$ cat src/rtl/cpu_isa_pkg.sv
// Shared ISA definitions for the 8-bit processor control path.
// Contents:
//   - opcode constants (IR upper nibble)
//   - control-word width and bit index constants
//   - step_t : T-state enum T0..T4 (3 bits)
//   - state_t: sequencer run state IDLE/RUN/HALT
//   - cw_bit(): one-hot control-word helper
package cpu_isa_pkg;

    localparam int CW_WIDTH = 16;

    localparam logic [3:0] OP_LDA = 4'b0000;
    localparam logic [3:0] OP_ADD = 4'b0001;
    localparam logic [3:0] OP_SUB = 4'b0010;
    localparam logic [3:0] OP_STA = 4'b0100;
    localparam logic [3:0] OP_JMP = 4'b0101;
    localparam logic [3:0] OP_JZ  = 4'b0110;
    localparam logic [3:0] OP_OUT = 4'b1110;
    localparam logic [3:0] OP_HLT = 4'b1111;

    localparam int CW_PC_INC  = 0;
    localparam int CW_PC_OUT  = 1;
    localparam int CW_PC_LOAD = 2;
    localparam int CW_MAR_IN  = 3;
    localparam int CW_RAM_OUT = 4;
    localparam int CW_RAM_IN  = 5;
    localparam int CW_IR_IN   = 6;
    localparam int CW_IR_OUT  = 7;
    localparam int CW_A_IN    = 8;
    localparam int CW_A_OUT   = 9;
    localparam int CW_B_IN    = 10;
    localparam int CW_ALU_OUT = 11;
    localparam int CW_ALU_SUB = 12;
    localparam int CW_OUT_IN  = 13;
    localparam int CW_HALT    = 14;

    typedef enum logic [2:0] {
        T0 = 3'd0,
        T1 = 3'd1,
        T2 = 3'd2,
        T3 = 3'd3,
        T4 = 3'd4
    } step_t;

    typedef enum logic [1:0] {
        ST_IDLE = 2'd0,
        ST_RUN  = 2'd1,
        ST_HALT = 2'd2
    } state_t;

    function automatic logic [CW_WIDTH-1:0] cw_bit(input int idx);
        logic [CW_WIDTH-1:0] w;
        w = '0;
        w[idx] = 1'b1;
        return w;
    endfunction

endpackage

$ cat src/rtl/control_sequencer_if.sv
// Handshake/control bundle between the instruction sequencer and its
// surroundings (IR, ALU flags, datapath control).
//   master : drives start/step controls, opcode and zero flag; observes outputs
//   slave  : the sequencer itself
interface control_sequencer_if;
    import cpu_isa_pkg::*;

    logic                ctrl_seq_start;
    logic                ctrl_seq_step_mode;
    logic                ctrl_seq_step_pulse;
    logic [3:0]          ctrl_seq_opcode;
    logic                ctrl_seq_zero_flag;
    logic [CW_WIDTH-1:0] ctrl_seq_word;
    logic [2:0]          ctrl_seq_t;
    logic                ctrl_seq_busy;
    logic                ctrl_seq_halted;
    logic                ctrl_seq_instr_done;

    modport master (
        output ctrl_seq_start, ctrl_seq_step_mode, ctrl_seq_step_pulse,
               ctrl_seq_opcode, ctrl_seq_zero_flag,
        input  ctrl_seq_word, ctrl_seq_t, ctrl_seq_busy, ctrl_seq_halted,
               ctrl_seq_instr_done
    );

    modport slave (
        input  ctrl_seq_start, ctrl_seq_step_mode, ctrl_seq_step_pulse,
               ctrl_seq_opcode, ctrl_seq_zero_flag,
        output ctrl_seq_word, ctrl_seq_t, ctrl_seq_busy, ctrl_seq_halted,
               ctrl_seq_instr_done
    );

endinterface

$ cat src/rtl/control_decoder.sv
// Purely combinational microcode decoder.
// Inputs : step (T-state), opcode (IR upper nibble), zero_flag.
// Outputs: word (ungated control word), last (this step ends the instruction).
// Opcode and zero_flag are only looked at in T2..T4; fetch steps are common.
module control_decoder
    import cpu_isa_pkg::*;
(
    input  step_t               step,
    input  logic [3:0]          opcode,
    input  logic                zero_flag,
    output logic [CW_WIDTH-1:0] word,
    output logic                last
);

    always_comb begin
        word = '0;
        last = 1'b0;
        unique case (step)
            T0: word = cw_bit(CW_PC_OUT) | cw_bit(CW_MAR_IN);
            T1: word = cw_bit(CW_RAM_OUT) | cw_bit(CW_IR_IN) | cw_bit(CW_PC_INC);
            T2: begin
                unique case (opcode)
                    OP_LDA, OP_ADD, OP_SUB, OP_STA:
                        word = cw_bit(CW_IR_OUT) | cw_bit(CW_MAR_IN);
                    OP_JMP: begin
                        word = cw_bit(CW_IR_OUT) | cw_bit(CW_PC_LOAD);
                        last = 1'b1;
                    end
                    OP_JZ: begin
                        if (zero_flag)
                            word = cw_bit(CW_IR_OUT) | cw_bit(CW_PC_LOAD);
                        last = 1'b1;
                    end
                    OP_OUT: begin
                        word = cw_bit(CW_A_OUT) | cw_bit(CW_OUT_IN);
                        last = 1'b1;
                    end
                    OP_HLT: begin
                        word = cw_bit(CW_HALT);
                        last = 1'b1;
                    end
                    default: last = 1'b1;   // NOP
                endcase
            end
            T3: begin
                unique case (opcode)
                    OP_LDA: begin
                        word = cw_bit(CW_RAM_OUT) | cw_bit(CW_A_IN);
                        last = 1'b1;
                    end
                    OP_ADD, OP_SUB:
                        word = cw_bit(CW_RAM_OUT) | cw_bit(CW_B_IN);
                    OP_STA: begin
                        word = cw_bit(CW_A_OUT) | cw_bit(CW_RAM_IN);
                        last = 1'b1;
                    end
                    // Unreachable for short instructions; terminate safely.
                    default: last = 1'b1;
                endcase
            end
            T4: begin
                last = 1'b1;
                if (opcode == OP_ADD)
                    word = cw_bit(CW_ALU_OUT) | cw_bit(CW_A_IN);
                else if (opcode == OP_SUB)
                    word = cw_bit(CW_ALU_OUT) | cw_bit(CW_A_IN) | cw_bit(CW_ALU_SUB);
            end
            default: last = 1'b1;   // illegal step encodings fall back to T0
        endcase
    end

endmodule

$ cat src/rtl/control_sequencer.sv
// Instruction-level controller: owns the run/halt state and the T-state
// counter, and gates the decoded control word so a stalled step never
// loads twice.
// Ports:
//   ctrl_seq_clk : clock, rising edge
//   ctrl_seq_rst : asynchronous active-high reset
//   bus          : control_sequencer_if.slave (start/step controls, opcode,
//                  zero flag in; control word, step, busy, halted,
//                  instr_done out)
// Parameter SINGLE_STEP_EN=0 forces free-run regardless of step_mode.
module control_sequencer
    import cpu_isa_pkg::*;
#(
    parameter bit SINGLE_STEP_EN = 1'b1
) (
    input  logic                  ctrl_seq_clk,
    input  logic                  ctrl_seq_rst,
    control_sequencer_if.slave    bus
);

    state_t              state_reg, state_next;
    step_t               step_reg, step_next;
    logic [CW_WIDTH-1:0] dec_word;
    logic                dec_last;
    logic                step_mode_eff;
    logic                advance;

    control_decoder u_decoder (
        .step      (step_reg),
        .opcode    (bus.ctrl_seq_opcode),
        .zero_flag (bus.ctrl_seq_zero_flag),
        .word      (dec_word),
        .last      (dec_last)
    );

    assign step_mode_eff = SINGLE_STEP_EN & bus.ctrl_seq_step_mode;
    // Only RUN advances, so start+step_pulse in IDLE never moves the step.
    assign advance = (state_reg == ST_RUN) && (!step_mode_eff || bus.ctrl_seq_step_pulse);

    always_ff @(posedge ctrl_seq_clk or posedge ctrl_seq_rst) begin
        if (ctrl_seq_rst) begin
            state_reg <= ST_IDLE;
            step_reg  <= T0;
        end else begin
            state_reg <= state_next;
            step_reg  <= step_next;
        end
    end

    always_comb begin
        state_next = state_reg;
        step_next  = step_reg;
        unique case (state_reg)
            ST_IDLE: begin
                if (bus.ctrl_seq_start) begin
                    state_next = ST_RUN;
                    step_next  = T0;
                end
            end
            ST_RUN: begin
                if (advance) begin
                    if (dec_last) begin
                        step_next = T0;
                        // The halt bit only appears on the HLT T2 step.
                        if (dec_word[CW_HALT])
                            state_next = ST_HALT;
                    end else begin
                        step_next = step_t'(step_reg + 3'd1);
                    end
                end
            end
            ST_HALT: ;
            default: begin
                state_next = ST_IDLE;
                step_next  = T0;
            end
        endcase
    end

    assign bus.ctrl_seq_word       = advance ? dec_word : '0;
    assign bus.ctrl_seq_t          = step_reg;
    assign bus.ctrl_seq_busy       = (state_reg == ST_RUN);
    assign bus.ctrl_seq_halted     = (state_reg == ST_HALT);
    assign bus.ctrl_seq_instr_done = advance && dec_last;

endmodule

$ cat src/flat_wrapper.sv
// flat-port wrapper written by rule: the top's interface ports become plain ports
module control_sequencer_flat import cpu_isa_pkg::*;
#(
    parameter bit SINGLE_STEP_EN = 1'b1
)
  (ctrl_seq_clk, ctrl_seq_rst, bus_ctrl_seq_start, bus_ctrl_seq_step_mode, bus_ctrl_seq_step_pulse, bus_ctrl_seq_opcode, bus_ctrl_seq_zero_flag, bus_ctrl_seq_word, bus_ctrl_seq_t, bus_ctrl_seq_busy, bus_ctrl_seq_halted, bus_ctrl_seq_instr_done);
  control_sequencer_if bus_i ();
  input  logic ctrl_seq_clk;
  input  logic ctrl_seq_rst;
  input wire logic [$bits(bus_i.ctrl_seq_start)-1:0] bus_ctrl_seq_start;
  input wire logic [$bits(bus_i.ctrl_seq_step_mode)-1:0] bus_ctrl_seq_step_mode;
  input wire logic [$bits(bus_i.ctrl_seq_step_pulse)-1:0] bus_ctrl_seq_step_pulse;
  input wire logic [$bits(bus_i.ctrl_seq_opcode)-1:0] bus_ctrl_seq_opcode;
  input wire logic [$bits(bus_i.ctrl_seq_zero_flag)-1:0] bus_ctrl_seq_zero_flag;
  output wire logic [$bits(bus_i.ctrl_seq_word)-1:0] bus_ctrl_seq_word;
  output wire logic [$bits(bus_i.ctrl_seq_t)-1:0] bus_ctrl_seq_t;
  output wire logic [$bits(bus_i.ctrl_seq_busy)-1:0] bus_ctrl_seq_busy;
  output wire logic [$bits(bus_i.ctrl_seq_halted)-1:0] bus_ctrl_seq_halted;
  output wire logic [$bits(bus_i.ctrl_seq_instr_done)-1:0] bus_ctrl_seq_instr_done;
  assign bus_i.ctrl_seq_start = bus_ctrl_seq_start;
  assign bus_i.ctrl_seq_step_mode = bus_ctrl_seq_step_mode;
  assign bus_i.ctrl_seq_step_pulse = bus_ctrl_seq_step_pulse;
  assign bus_i.ctrl_seq_opcode = bus_ctrl_seq_opcode;
  assign bus_i.ctrl_seq_zero_flag = bus_ctrl_seq_zero_flag;
  assign bus_ctrl_seq_word = bus_i.ctrl_seq_word;
  assign bus_ctrl_seq_t = bus_i.ctrl_seq_t;
  assign bus_ctrl_seq_busy = bus_i.ctrl_seq_busy;
  assign bus_ctrl_seq_halted = bus_i.ctrl_seq_halted;
  assign bus_ctrl_seq_instr_done = bus_i.ctrl_seq_instr_done;
  control_sequencer #(.SINGLE_STEP_EN(SINGLE_STEP_EN)) u_core (.ctrl_seq_clk(ctrl_seq_clk), .ctrl_seq_rst(ctrl_seq_rst), .bus(bus_i));
endmodule
$ cat config.mk
export PLATFORM = asap7
export DESIGN_NAME = control_sequencer_flat
export DESIGN_NICKNAME = d
export VERILOG_FILES = /design/src/rtl/cpu_isa_pkg.sv /design/src/rtl/control_sequencer_if.sv /design/src/rtl/control_decoder.sv /design/src/rtl/control_sequencer.sv /design/src/flat_wrapper.sv
export SDC_FILE = /design/constraint.sdc
export NUM_CORES = 1
export LEC_CHECK = 0
export BUFFER_PORTS_ARGS = -buffer_cell BUFx2_ASAP7_75t_R
export CELL_PAD_IN_SITES_DETAIL_PLACEMENT = 0
export CELL_PAD_IN_SITES_GLOBAL_PLACEMENT = 1
export CORE_MARGIN = 1
export CORE_UTILIZATION = 32
export CORNER = TC
export CTS_CLUSTER_DIAMETER = 8
export DETAILED_ROUTE_END_ITERATION = 8
export HOLD_SLACK_MARGIN = 3.0
export PLACE_DENSITY = 0.89
export SETUP_SLACK_MARGIN = 20.0
export SYNTH_ARGS = -nofsm -noshare
export SYNTH_HDL_FRONTEND = slang
export SYNTH_SLANG_ARGS = --single-unit
$ cat constraint.sdc
# times in ps, capacitances in fF
create_clock -name ctrl_seq_clk -period 283 [get_ports ctrl_seq_clk]
set_input_delay 56.6 -clock ctrl_seq_clk [delete_from_list [all_inputs] [get_ports ctrl_seq_clk]]
set_output_delay 56.6 -clock ctrl_seq_clk [all_outputs]
set_load 10 [all_outputs]
==> flow_metrics.tcl, run 1 <==
set metrics [dict create \
    synth_cell_types 23 \
    drive_above_1_share 0.694 \
    setup_violations 14 \
    crit_arrival_ps 256 \
    yosys-top-cells-count "INVx1 (14), AND2x2 (10), AND3x1 (5), AND4x1 (5), DFFASRHQNx1 (5)" \
    cts.sinks 5 \
    row_count 18 \
    stdcell_area_um2 15.4 \
    drv_slew 0 \
    slew_headroom 0.840 \
    htree_levels 1 \
    dp_cells 149 \
    netlist_area_um2 7.89 \
    rsz0062_at_grt "true" \
    status "finished with violations" \
    synth_seq_area_share 0.240 \
    synth.most_common_cell "INVx1" \
    startpoint_type "register" \
    largest_register_ff_count 3 \
    overflow 0 \
    synthFlopType "DFFASRHQNx1" \
    io_buffers 30 \
    drt_iter0_drc 2 \
    yosysTopAreaCell "DFFASRHQNx1" \
    peakVddDrop_mv 9.14 \
    skew_ps 1.50 \
    p_seq_frac 0.117 \
    initial_core_util 0.330 \
    post-route-period-util 1.10 \
    worst_slack_ps -29.2 \
    grt_pass1_vias 867 \
    fin_hold_ws_ps 29.2 \
    dr_wl_m4_um 26 \
    clock_latency_ps 35 \
    synth_top_area_frac 0.240 \
    grt_pass1_wl_um 354 \
    finalNetCount 132 \
    top_layer_used "M5" \
    finalHoldViolCount 0 \
    max_clock_freq_mhz 3200 \
    clkPwrFrac 0.090 \
    cts.path.max_buffers 2 \
    wl_per_cell_um 1.40 \
    failed_checks "setup timing" \
    m2_length_um 74 \
    place_ws_ps -11.0 \
    avgSynthCellArea_um2 0.110 \
    die_x_um 6.96 \
    p_int_mw 0.124 \
    grt_usage 0.0563 \
    grt_max_degree 7 \
    antenna_left 0 \
    syn2layout_area_growth_pct 94.6 \
    fin_crit_ps 312 \
    maxCapViolCount 0 \
    viasPerCell 5.42 \
    netlist_top_cells_area "DFFASRHQNx1 (24%), AND2x2 (11%), INVx1 (7.8%)" \
    p_per_area_mw_per_mm2 16300 \
    diodes 0 \
    cts_tree "done" \
    r2r-start "u_core.state_reg[0]" \
    dr_wl_m3_um 108 \
    dieArea_um2 48.5 \
    multi_input_area_um2 5.54 \
    placed_area_um2 12.3 \
    drt-total-wl_um 220 \
    p_sw_frac 0.505 \
    cp.required_ps 226 \
    boundaryPins 32 \
    dp_hpwl_um 174 \
    crit_slowest_cell "DFFASRHQNx1" \
    cts-buffers-inserted 3 \
    cp-end-kind "primary output" \
    cp_slowest_stage_delay_ps 61 \
    hp-class "in -> async" \
    dr_total_vias 851 \
    p_leak_nw 19.0 \
    ys_warn_count 1 \
    fp.dieH_um 6.96 \
    path_cells "INVx1 -> OA211x2 -> AND4x2 -> AO32x2 -> BUFx6f" \
    regArea_um2 1.90 \
    reg2reg_setup_slack_ps 69 \
    fin_util 0.643 \
    dr.pass1.iters 2 \
    worstPathMaxFanout 6 \
    clkTransAtPathRegs_ps 12 \
    switchingPower_mw 0.126 \
    stdcell_count 157 \
    synthArstFlopShare 1.00 \
    drc 0 \
    ys_ff_latch 5 \
    reg2reg_to "u_core.bus.ctrl_seq_t[1]" \
    syn_inst 72 \
    p_comb_frac 0.793 \
    ff2ff_path_depth 6 \
    root_buffer "BUFx2" \
    path_class "reg -> out" \
    core_area_um2 23.9 \
    globalplace.congestion 0.512 \
    fillers 140 \
    worstMarginPinSlew_ps 51.2 \
]
==> critical path: cells and delay by family, from the launching register on <==
family          cells  cell delay, ps
compound gates      2              70
buf+inv             2              39
flops               1              61
simple gates        1              48
==> metrics by stage <==
stage | power [mW] | TNS (ps)
2_1_floorplan | 0.151 | -36.2
3_3_place_gp | 0.179 | -27.9
3_5_place_dp | 0.180 | -44.1
4_1_cts | 0.228 | -260
5_1_grt | 0.257 | -399
6_report | 0.250 | -277
==> metal layers <==
layer / vias to the layer above / track usage
M1: 339 / -
M2: 441 / 0.102
M3: 55 / 0.116
M4: 16 / 0.0408
M5: 0 / 0.0165
M6: 0 / 0
M7: - / 0
==> kinds of logic (layout without fill, tap and decap cells) <==
| group | count (synthesis) | count (layout) | synth area share |
|---|---|---|---|
| compound gates | 15 | 15 | 0.214 |
| flops | 5 | 5 | 0.240 |
| simple gates | 30 | 30 | 0.362 |
| xor+xnor | 1 | 1 | 0.0203 |
| other cells | 2 | 6 | 0.0111 |
| buf+inv | 19 | 64 | 0.152 |
==> power groups by stage <==
stage	clock network, mW	registers [mW]	logic (mW)
final	0.0225	0.0292	0.198
after global placement	0	0.0304	0.149
after detailed placement	0	0.0307	0.149
after CTS	0.0226	0.0292	0.177
after global routing	0.0240	0.0297	0.203
after floorplan	0	0.0316	0.119
==> how the worst max path moves through the flow <==
| stage | endpoint | slack [ps] | startpoint | cells after the start |
|---|---|---|---|---|
| after floorplan | bus_ctrl_seq_word[4] | -14 | u_core.state_reg[0] | 5 |
| after global placement | bus_ctrl_seq_word[8] | -8 | bus_ctrl_seq_step_mode | 6 |
| after detailed placement | bus_ctrl_seq_word[8] | -11 | bus_ctrl_seq_step_mode | 6 |
| after CTS | bus_ctrl_seq_word[8] | -28 | u_core.state_reg[0] | 5 |
| after global routing | bus_ctrl_seq_word[8] | -37 | u_core.state_reg[0] | 5 |
| final | bus_ctrl_seq_word[8] | -29 | u_core.state_reg[0] | 5 |
==> timing repair <==
item	CTS	global route
hold buffers	0	0
pin swaps	4	4
gates resized for setup	54	9
setup endpoints to repair	16	17
setup buffers	3	1
==> layout by cell type (no fill, tap or decap), drive strengths merged <==
master	n
AO32	4
BUF	50
AO221	1
OR3	1
NOR2	2
TIEHI	5
OR4	1
AND4	8
AOI21	1
DFFASRHQN	5
TIELO	1
OA21	1
AND2	11
XOR2	1
INV	14
NAND2	2
OA211	3
AO22	1
AO21	4
AND3	5
==> cell type report <==
class                   instances  share of cell area
well taps                      36              0.0684
tie cells                       6              0.0171
clock buffers                   4              0.0190
repair buffers                 46               0.368
inverters                      14              0.0437
multi-input cells              46               0.361
flip-flops and latches          5               0.123
No activity file was read; power rests on OpenSTA's default activity.
==> run 2, diff against run 1 <==
--- a/config.mk
+++ b/config.mk
@@ -9,12 +9,13 @@
 export CELL_PAD_IN_SITES_DETAIL_PLACEMENT = 0
 export CELL_PAD_IN_SITES_GLOBAL_PLACEMENT = 1
 export CORE_MARGIN = 1
-export CORE_UTILIZATION = 32
+export CORE_UTILIZATION = 34
 export CORNER = TC
+export CTS_BUF_LIST = BUFx8_ASAP7_75t_R
 export CTS_CLUSTER_DIAMETER = 8
 export DETAILED_ROUTE_END_ITERATION = 8
 export HOLD_SLACK_MARGIN = 3.0
-export PLACE_DENSITY = 0.89
+export PLACE_DENSITY = 0.93
 export SETUP_SLACK_MARGIN = 20.0
 export SYNTH_ARGS = -nofsm -noshare
 export SYNTH_HDL_FRONTEND = slang
==> run 2 against run 1 <==
Net effect: setup slack worse by 11 ps; critical path type unchanged; via count is 4.2% higher; flip-flop and latch count unchanged; largest cell class unchanged; first-iteration DRC count grew to 11 times the previous value; clock-buffer cell count fell by 1; routed wire length up 11%; the run still ends with setup timing unresolved; clock power grew 110%; die area down 4.2%; combinational power rose by 2%; global-route usage is 1.2 points higher; maximum frequency is 3.5% lower.
==> flow_metrics.tcl, run 2 (synthesis results as in run 1) <==
set metrics [dict create \
    status "finished with violations" \
    failed_checks "setup timing" \
    path_delay_family "compound AO/OA/AOI/OAI gates" \
    fin_util 0.715 \
    crit_arrival_ps 267 \
    fin_hold_ws_ps 23.2 \
    dr.pass1.iters 2 \
    startpoint_type "register" \
    fin_crit_ps 324 \
    dieArea_um2 46.5 \
    cts_tree "done" \
    row_count 17 \
    antenna_left 0 \
    slew_headroom 0.836 \
    cp_slowest_stage_delay_ps 61 \
    cts-buffers-inserted 3 \
    grt_max_degree 8 \
    initial_core_util 0.362 \
    p_leak_nw 19.7 \
    worst_slack_ps -40.6 \
    wl_per_cell_um 1.56 \
    boundaryPins 32 \
    cts.sinks 5 \
    syn2layout_area_growth_pct 97.8 \
    core_area_um2 21.8 \
    path_cells "INVx1 -> OA211x2 -> AND4x2 -> AO32x2 -> BUFx6f" \
    multi_input_area_um2 5.42 \
    drt_iter0_drc 21 \
    rsz0062_at_grt "true" \
    regArea_um2 1.90 \
    skew_ps 1.10 \
    fin_total_pwr_mw 0.278 \
    diodes 0 \
    hp-class "in -> async" \
    drv_slew 0 \
    dr_total_vias 887 \
    setup_violations 16 \
    final_common_cell "BUFx3" \
    cp-end-kind "primary output" \
    dp_hpwl_um 181 \
    fillers 114 \
    max_clock_freq_mhz 3090 \
    overflow 0 \
    drt-total-wl_um 244 \
    grt_pass1_vias 852 \
    placed_area_um2 12.1 \
    cts.path.max_buffers 2 \
    crit_slowest_cell "DFFASRHQNx1" \
    io_buffers 30 \
    root_buffer "BUFx8" \
    viasPerCell 5.69 \
    htree_levels 1 \
    p_per_area_mw_per_mm2 17800 \
    crit_buf_inv 2 \
    peakVddDrop_mv 11.0 \
    globalplace.congestion 0.478 \
    fp.dieH_um 6.82 \
    clkTransAtPathRegs_ps 10 \
    stdcell_area_um2 15.6 \
    path_class "reg -> out" \
    finalHoldViolCount 0 \
    die_x_um 6.82 \
    drive_above_1_share 0.680 \
    cp.required_ps 226 \
    cts-hold-fix-buffers 0 \
    layout_common_cells "BUFx3 (16), BUFx2 (13), INVx1 (11), BUFx6f (11), BUFx12f (7)" \
    largest_register_ff_count 3 \
    post-route-period-util 1.14 \
    worstMarginPinSlew_ps 52.5 \
    grt_usage 0.0681 \
    drc 0 \
    maxCapViolCount 0 \
    finalNetCount 133 \
    worstPathMaxFanout 7 \
    grt_pass1_wl_um 383 \
    clock_latency_ps 41 \
]
-- run 2: worst register-to-register path, stage by stage (launching register included) --
cell,delay (ps)
DFFASRHQNx1,61
INVx1,17
OA211x2,39
AND4x1,41
BUFx3,21
BUFx3,15
AO221x2,27
-- run 2: timing repair --
action                                  in CTS  in global routing
setup buffers                                4                  2
endpoints found under the setup margin      16                 17
pin swaps                                    7                  5
resized for setup                           55                  9
-- run 2: metrics by stage --
stage / cells / setup TNS (ps) / setup WS (ps)
4_1_cts: 154 / -339 / -35.8
5_1_grt: 156 / -461 / -44.9
3_5_place_dp: 146 / -38.6 / -11.6
6_report: 156 / -384 / -40.6
2_1_floorplan: 76 / -36.2 / -14.4
3_3_place_gp: 146 / -25.8 / -10.3
-- run 2: path summary, 6_finish.rpt --
path	to	slack (ps)	from	cells after the start
min in group ctrl_seq_clk	u_core.state_reg[0]	50	bus_ctrl_seq_start	2
worst max register to register	u_core.bus.ctrl_seq_t[1]	43	u_core.state_reg[0]	6
worst max-delay path	bus_ctrl_seq_word[8]	-41	u_core.state_reg[0]	5
worst min-delay path	u_core.state_reg[1]	23	ctrl_seq_rst	2
worst min register to register	u_core.bus.ctrl_seq_t[2]	88	u_core.bus.ctrl_seq_t[2]	2
max in group asynchronous	u_core.bus.ctrl_seq_t[2]	250	ctrl_seq_rst	2
-- run 2: cell type report --
class,instances,area share
timing repair buffer,47,0.371
clock buffer,3,0.0336
tie,6,0.0168
sequential,5,0.121
inverter,14,0.0430
clock inverter,1,0.00280
tap,34,0.0636
multi-input combinational,46,0.348
-- run 2: layer usage --
metal / global-route usage / vias up / part of all wire / wire [um]
M1: - / 341 / - / -
M2: 0.131 / 438 / 0.32 / 77
M3: 0.139 / 87 / 0.48 / 116
M4: 0.0343 / 21 / 0.13 / 32
M5: 0.0302 / 0 / 0.070 / 17
M6: 0 / 0 / 0 / 0
M7: 0 / - / 0 / 0
-- run 2: where the power goes --
| part | switching [mW] | leakage [nW] | total [mW] | internal, mW |
|---|---|---|---|---|
| Sequential | 0.00548 | 0.828 | 0.0294 | 0.0239 |
| Combinational | 0.114 | 18.1 | 0.202 | 0.0884 |
| Clock | 0.0107 | 0.742 | 0.0469 | 0.0363 |
| Total | 0.130 | 19.7 | 0.278 | 0.149 |
==> run 3, diff against run 2 <==
--- a/config.mk
+++ b/config.mk
@@ -5,17 +5,18 @@
 export SDC_FILE = /design/constraint.sdc
 export NUM_CORES = 1
 export LEC_CHECK = 0
-export BUFFER_PORTS_ARGS = -buffer_cell BUFx2_ASAP7_75t_R
+export BUFFER_PORTS_ARGS = -buffer_cell BUFx4_ASAP7_75t_R
 export CELL_PAD_IN_SITES_DETAIL_PLACEMENT = 0
 export CELL_PAD_IN_SITES_GLOBAL_PLACEMENT = 1
 export CORE_MARGIN = 1
-export CORE_UTILIZATION = 34
+export CORE_UTILIZATION = 30
 export CORNER = TC
 export CTS_BUF_LIST = BUFx8_ASAP7_75t_R
 export CTS_CLUSTER_DIAMETER = 8
 export DETAILED_ROUTE_END_ITERATION = 8
+export GPL_ROUTABILITY_DRIVEN = 0
 export HOLD_SLACK_MARGIN = 3.0
-export PLACE_DENSITY = 0.93
+export PLACE_DENSITY = 0.88
 export SETUP_SLACK_MARGIN = 20.0
 export SYNTH_ARGS = -nofsm -noshare
 export SYNTH_HDL_FRONTEND = slang
==> constraint.sdc (replaced) <==
# times in ps, capacitances in fF
create_clock -name ctrl_seq_clk -period 280 [get_ports ctrl_seq_clk]
set_input_delay 56 -clock ctrl_seq_clk [delete_from_list [all_inputs] [get_ports ctrl_seq_clk]]
set_output_delay 56 -clock ctrl_seq_clk [all_outputs]
set_load 10 [all_outputs]
==> run 3 against run 2 <==
Net effect: the flow still finishes with violations (setup timing); critical path depth is the same; via count shrank 0.34%; routed wire length increased by 7.0%; first-iteration DRC count down 33%; sequential power rose by 1%; register-to-register slack improved by 5 ps; clock-buffer cell count unchanged; critical path type unchanged; highest routed layer unchanged.
==> flow_metrics.tcl, run 3 (synthesis results as in run 1) <==
set metrics [dict create \
    crit_arrival_ps 262 \
    cts-hold-fix-buffers 0 \
    row_count 18 \
    m2_length_um 92 \
    initial_core_util 0.320 \
    grt_pass1_vias 891 \
    hp-class "in -> async" \
    clkPwrFrac 0.157 \
    fp.dieH_um 7.13 \
    drt_iter0_drc 14 \
    wl_per_cell_um 1.63 \
    fin_crit_ps 318 \
    switchingPower_mw 0.134 \
    dr_total_vias 884 \
    cp-end-kind "primary output" \
    largest_register_ff_count 3 \
    cts.path.max_buffers 2 \
    drv_slew 0 \
    worstPathMaxFanout 6 \
    p_sw_frac 0.446 \
    final_common_cell "BUFx3" \
    path_cells "INVx1 -> OA211x2 -> AND4x2 -> AO32x2 -> BUFx6f" \
    finalHoldViolCount 0 \
    io_buffers 30 \
    finalNetCount 135 \
    syn2layout_area_growth_pct 113 \
    p_seq_frac 0.099 \
    peakVddDrop_mv 9.70 \
    dp_hpwl_um 189 \
    boundaryPins 32 \
    p_comb_frac 0.744 \
    max_clock_freq_mhz 3150 \
    grt_pass1_wl_um 399 \
    cp_slowest_stage_delay_ps 60 \
    cts-buffers-inserted 3 \
    path_class "reg -> out" \
    grt_max_degree 7 \
    clock_latency_ps 41 \
    viasPerCell 5.53 \
    p_leak_nw 22.4 \
    maxCapViolCount 0 \
    post-route-period-util 1.13 \
    drc 0 \
    p_int_mw 0.167 \
    dr_wl_m4_um 29 \
    htree_levels 1 \
    root_buffer "BUFx8" \
    crit_slowest_cell "DFFASRHQNx1" \
    overflow 0 \
    rsz0062_at_grt "true" \
    fin_total_pwr_mw 0.301 \
    status "finished with violations" \
    cts.sinks 5 \
    reg2reg_setup_slack_ps 49 \
    antenna_left 0 \
    cp.required_ps 224 \
    dieArea_um2 50.8 \
    drive_above_1_share 0.685 \
    drt-total-wl_um 261 \
    layout_common_cells "BUFx3 (15), BUFx4 (13), INVx1 (11), BUFx6f (11), BUFx12f (10)" \
    finalSetupTns_ps -456 \
    slew_headroom 0.825 \
    failed_checks "setup timing" \
    p_per_area_mw_per_mm2 17900 \
    startpoint_type "register" \
    cts_tree "done" \
    dr.pass1.iters 2 \
    dr_wl_m3_um 133 \
    skew_ps 0.632 \
    diodes 0 \
    grt_usage 0.0625 \
    core_area_um2 24.7 \
    worst_slack_ps -37.5 \
    clkTransAtPathRegs_ps 9 \
    worstMarginPinSlew_ps 56.1 \
    setup_violations 16 \
    die_x_um 7.13 \
]
-- run 3: layout make-up --
| cell class | instances | area, um^2 |
|---|---|---|
| Clock buffer | 3 | 0.525 |
| Clock inverter | 1 | 0.0437 |
| Fill cell | 131 | 7.86 |
| Inverter | 14 | 0.685 |
| Multi-Input combinational cell | 46 | 5.48 |
| Sequential cell | 5 | 1.90 |
| Tap cell | 36 | 1.05 |
| Tie cell | 6 | 0.262 |
| Timing Repair Buffer | 49 | 6.87 |
-- run 3: power groups by stage --
stage / logic (mW) / clock network (mW) / registers [mW]
final: 0.224 / 0.0473 / 0.0298
after global routing: 0.229 / 0.0488 / 0.0303
after CTS: 0.198 / 0.0474 / 0.0297
after detailed placement: 0.166 / 0 / 0.0310
after global placement: 0.165 / 0 / 0.0308
after floorplan: 0.120 / 0 / 0.0319
-- run 3: metrics by stage --
stage	util	hold slack (ps)	setup WS [ps]	std cells	cell area [um^2]
floorplan	-	45.5	-16.8	76	8.82
global placement	0.543	73.0	-12.4	151	13.4
detailed placement	0.543	72.6	-12.9	151	13.4
CTS	0.641	31.8	-35.5	158	15.8
global route	0.681	33.2	-41.6	160	16.8
finish	0.681	32.2	-37.5	160	16.8
-- run 3: final timing paths --
path                                      from                        to  cells past startpoint
setup / recovery           u_core.state_reg[0]      bus_ctrl_seq_word[8]                      5
setup reg to reg           u_core.state_reg[0]  u_core.bus.ctrl_seq_t[1]                      7
max in group asynchronous         ctrl_seq_rst       u_core.state_reg[1]                      2
min in group ctrl_seq_clk   bus_ctrl_seq_start       u_core.state_reg[0]                      2
hold / removal                    ctrl_seq_rst  u_core.bus.ctrl_seq_t[1]                      2
hold reg to reg            u_core.state_reg[0]       u_core.state_reg[1]                      2
-- run 3: routing by layer --
| layer | vias to the layer above | GRT usage | part of all wire |
|---|---|---|---|
| M4 | 15 | 0.0484 | 0.11 |
| M7 | - | 0 | 0 |
| M3 | 68 | 0.123 | 0.51 |
| M6 | 0 | 0 | 0 |
| M1 | 345 | - | - |
| M5 | 0 | 0.0137 | 0.019 |
| M2 | 456 | 0.120 | 0.35 |
-- run 3: critical path, delay by kind of cell (launching register included) --
kind	cells	cell delay [ps]
AND/OR/NAND/NOR	1	49
buffers and inverters	2	39
flip-flops	1	60
AO/OA/AOI/OAI	2	70
-- run 3: timing repair --
item                                    in CTS  in global routing
endpoints found under the setup margin      16                 17
gates resized for setup                     42                 11
setup buffers                                3                  2
pin swaps                                    8                  4
hold endpoints to repair                     0                  0
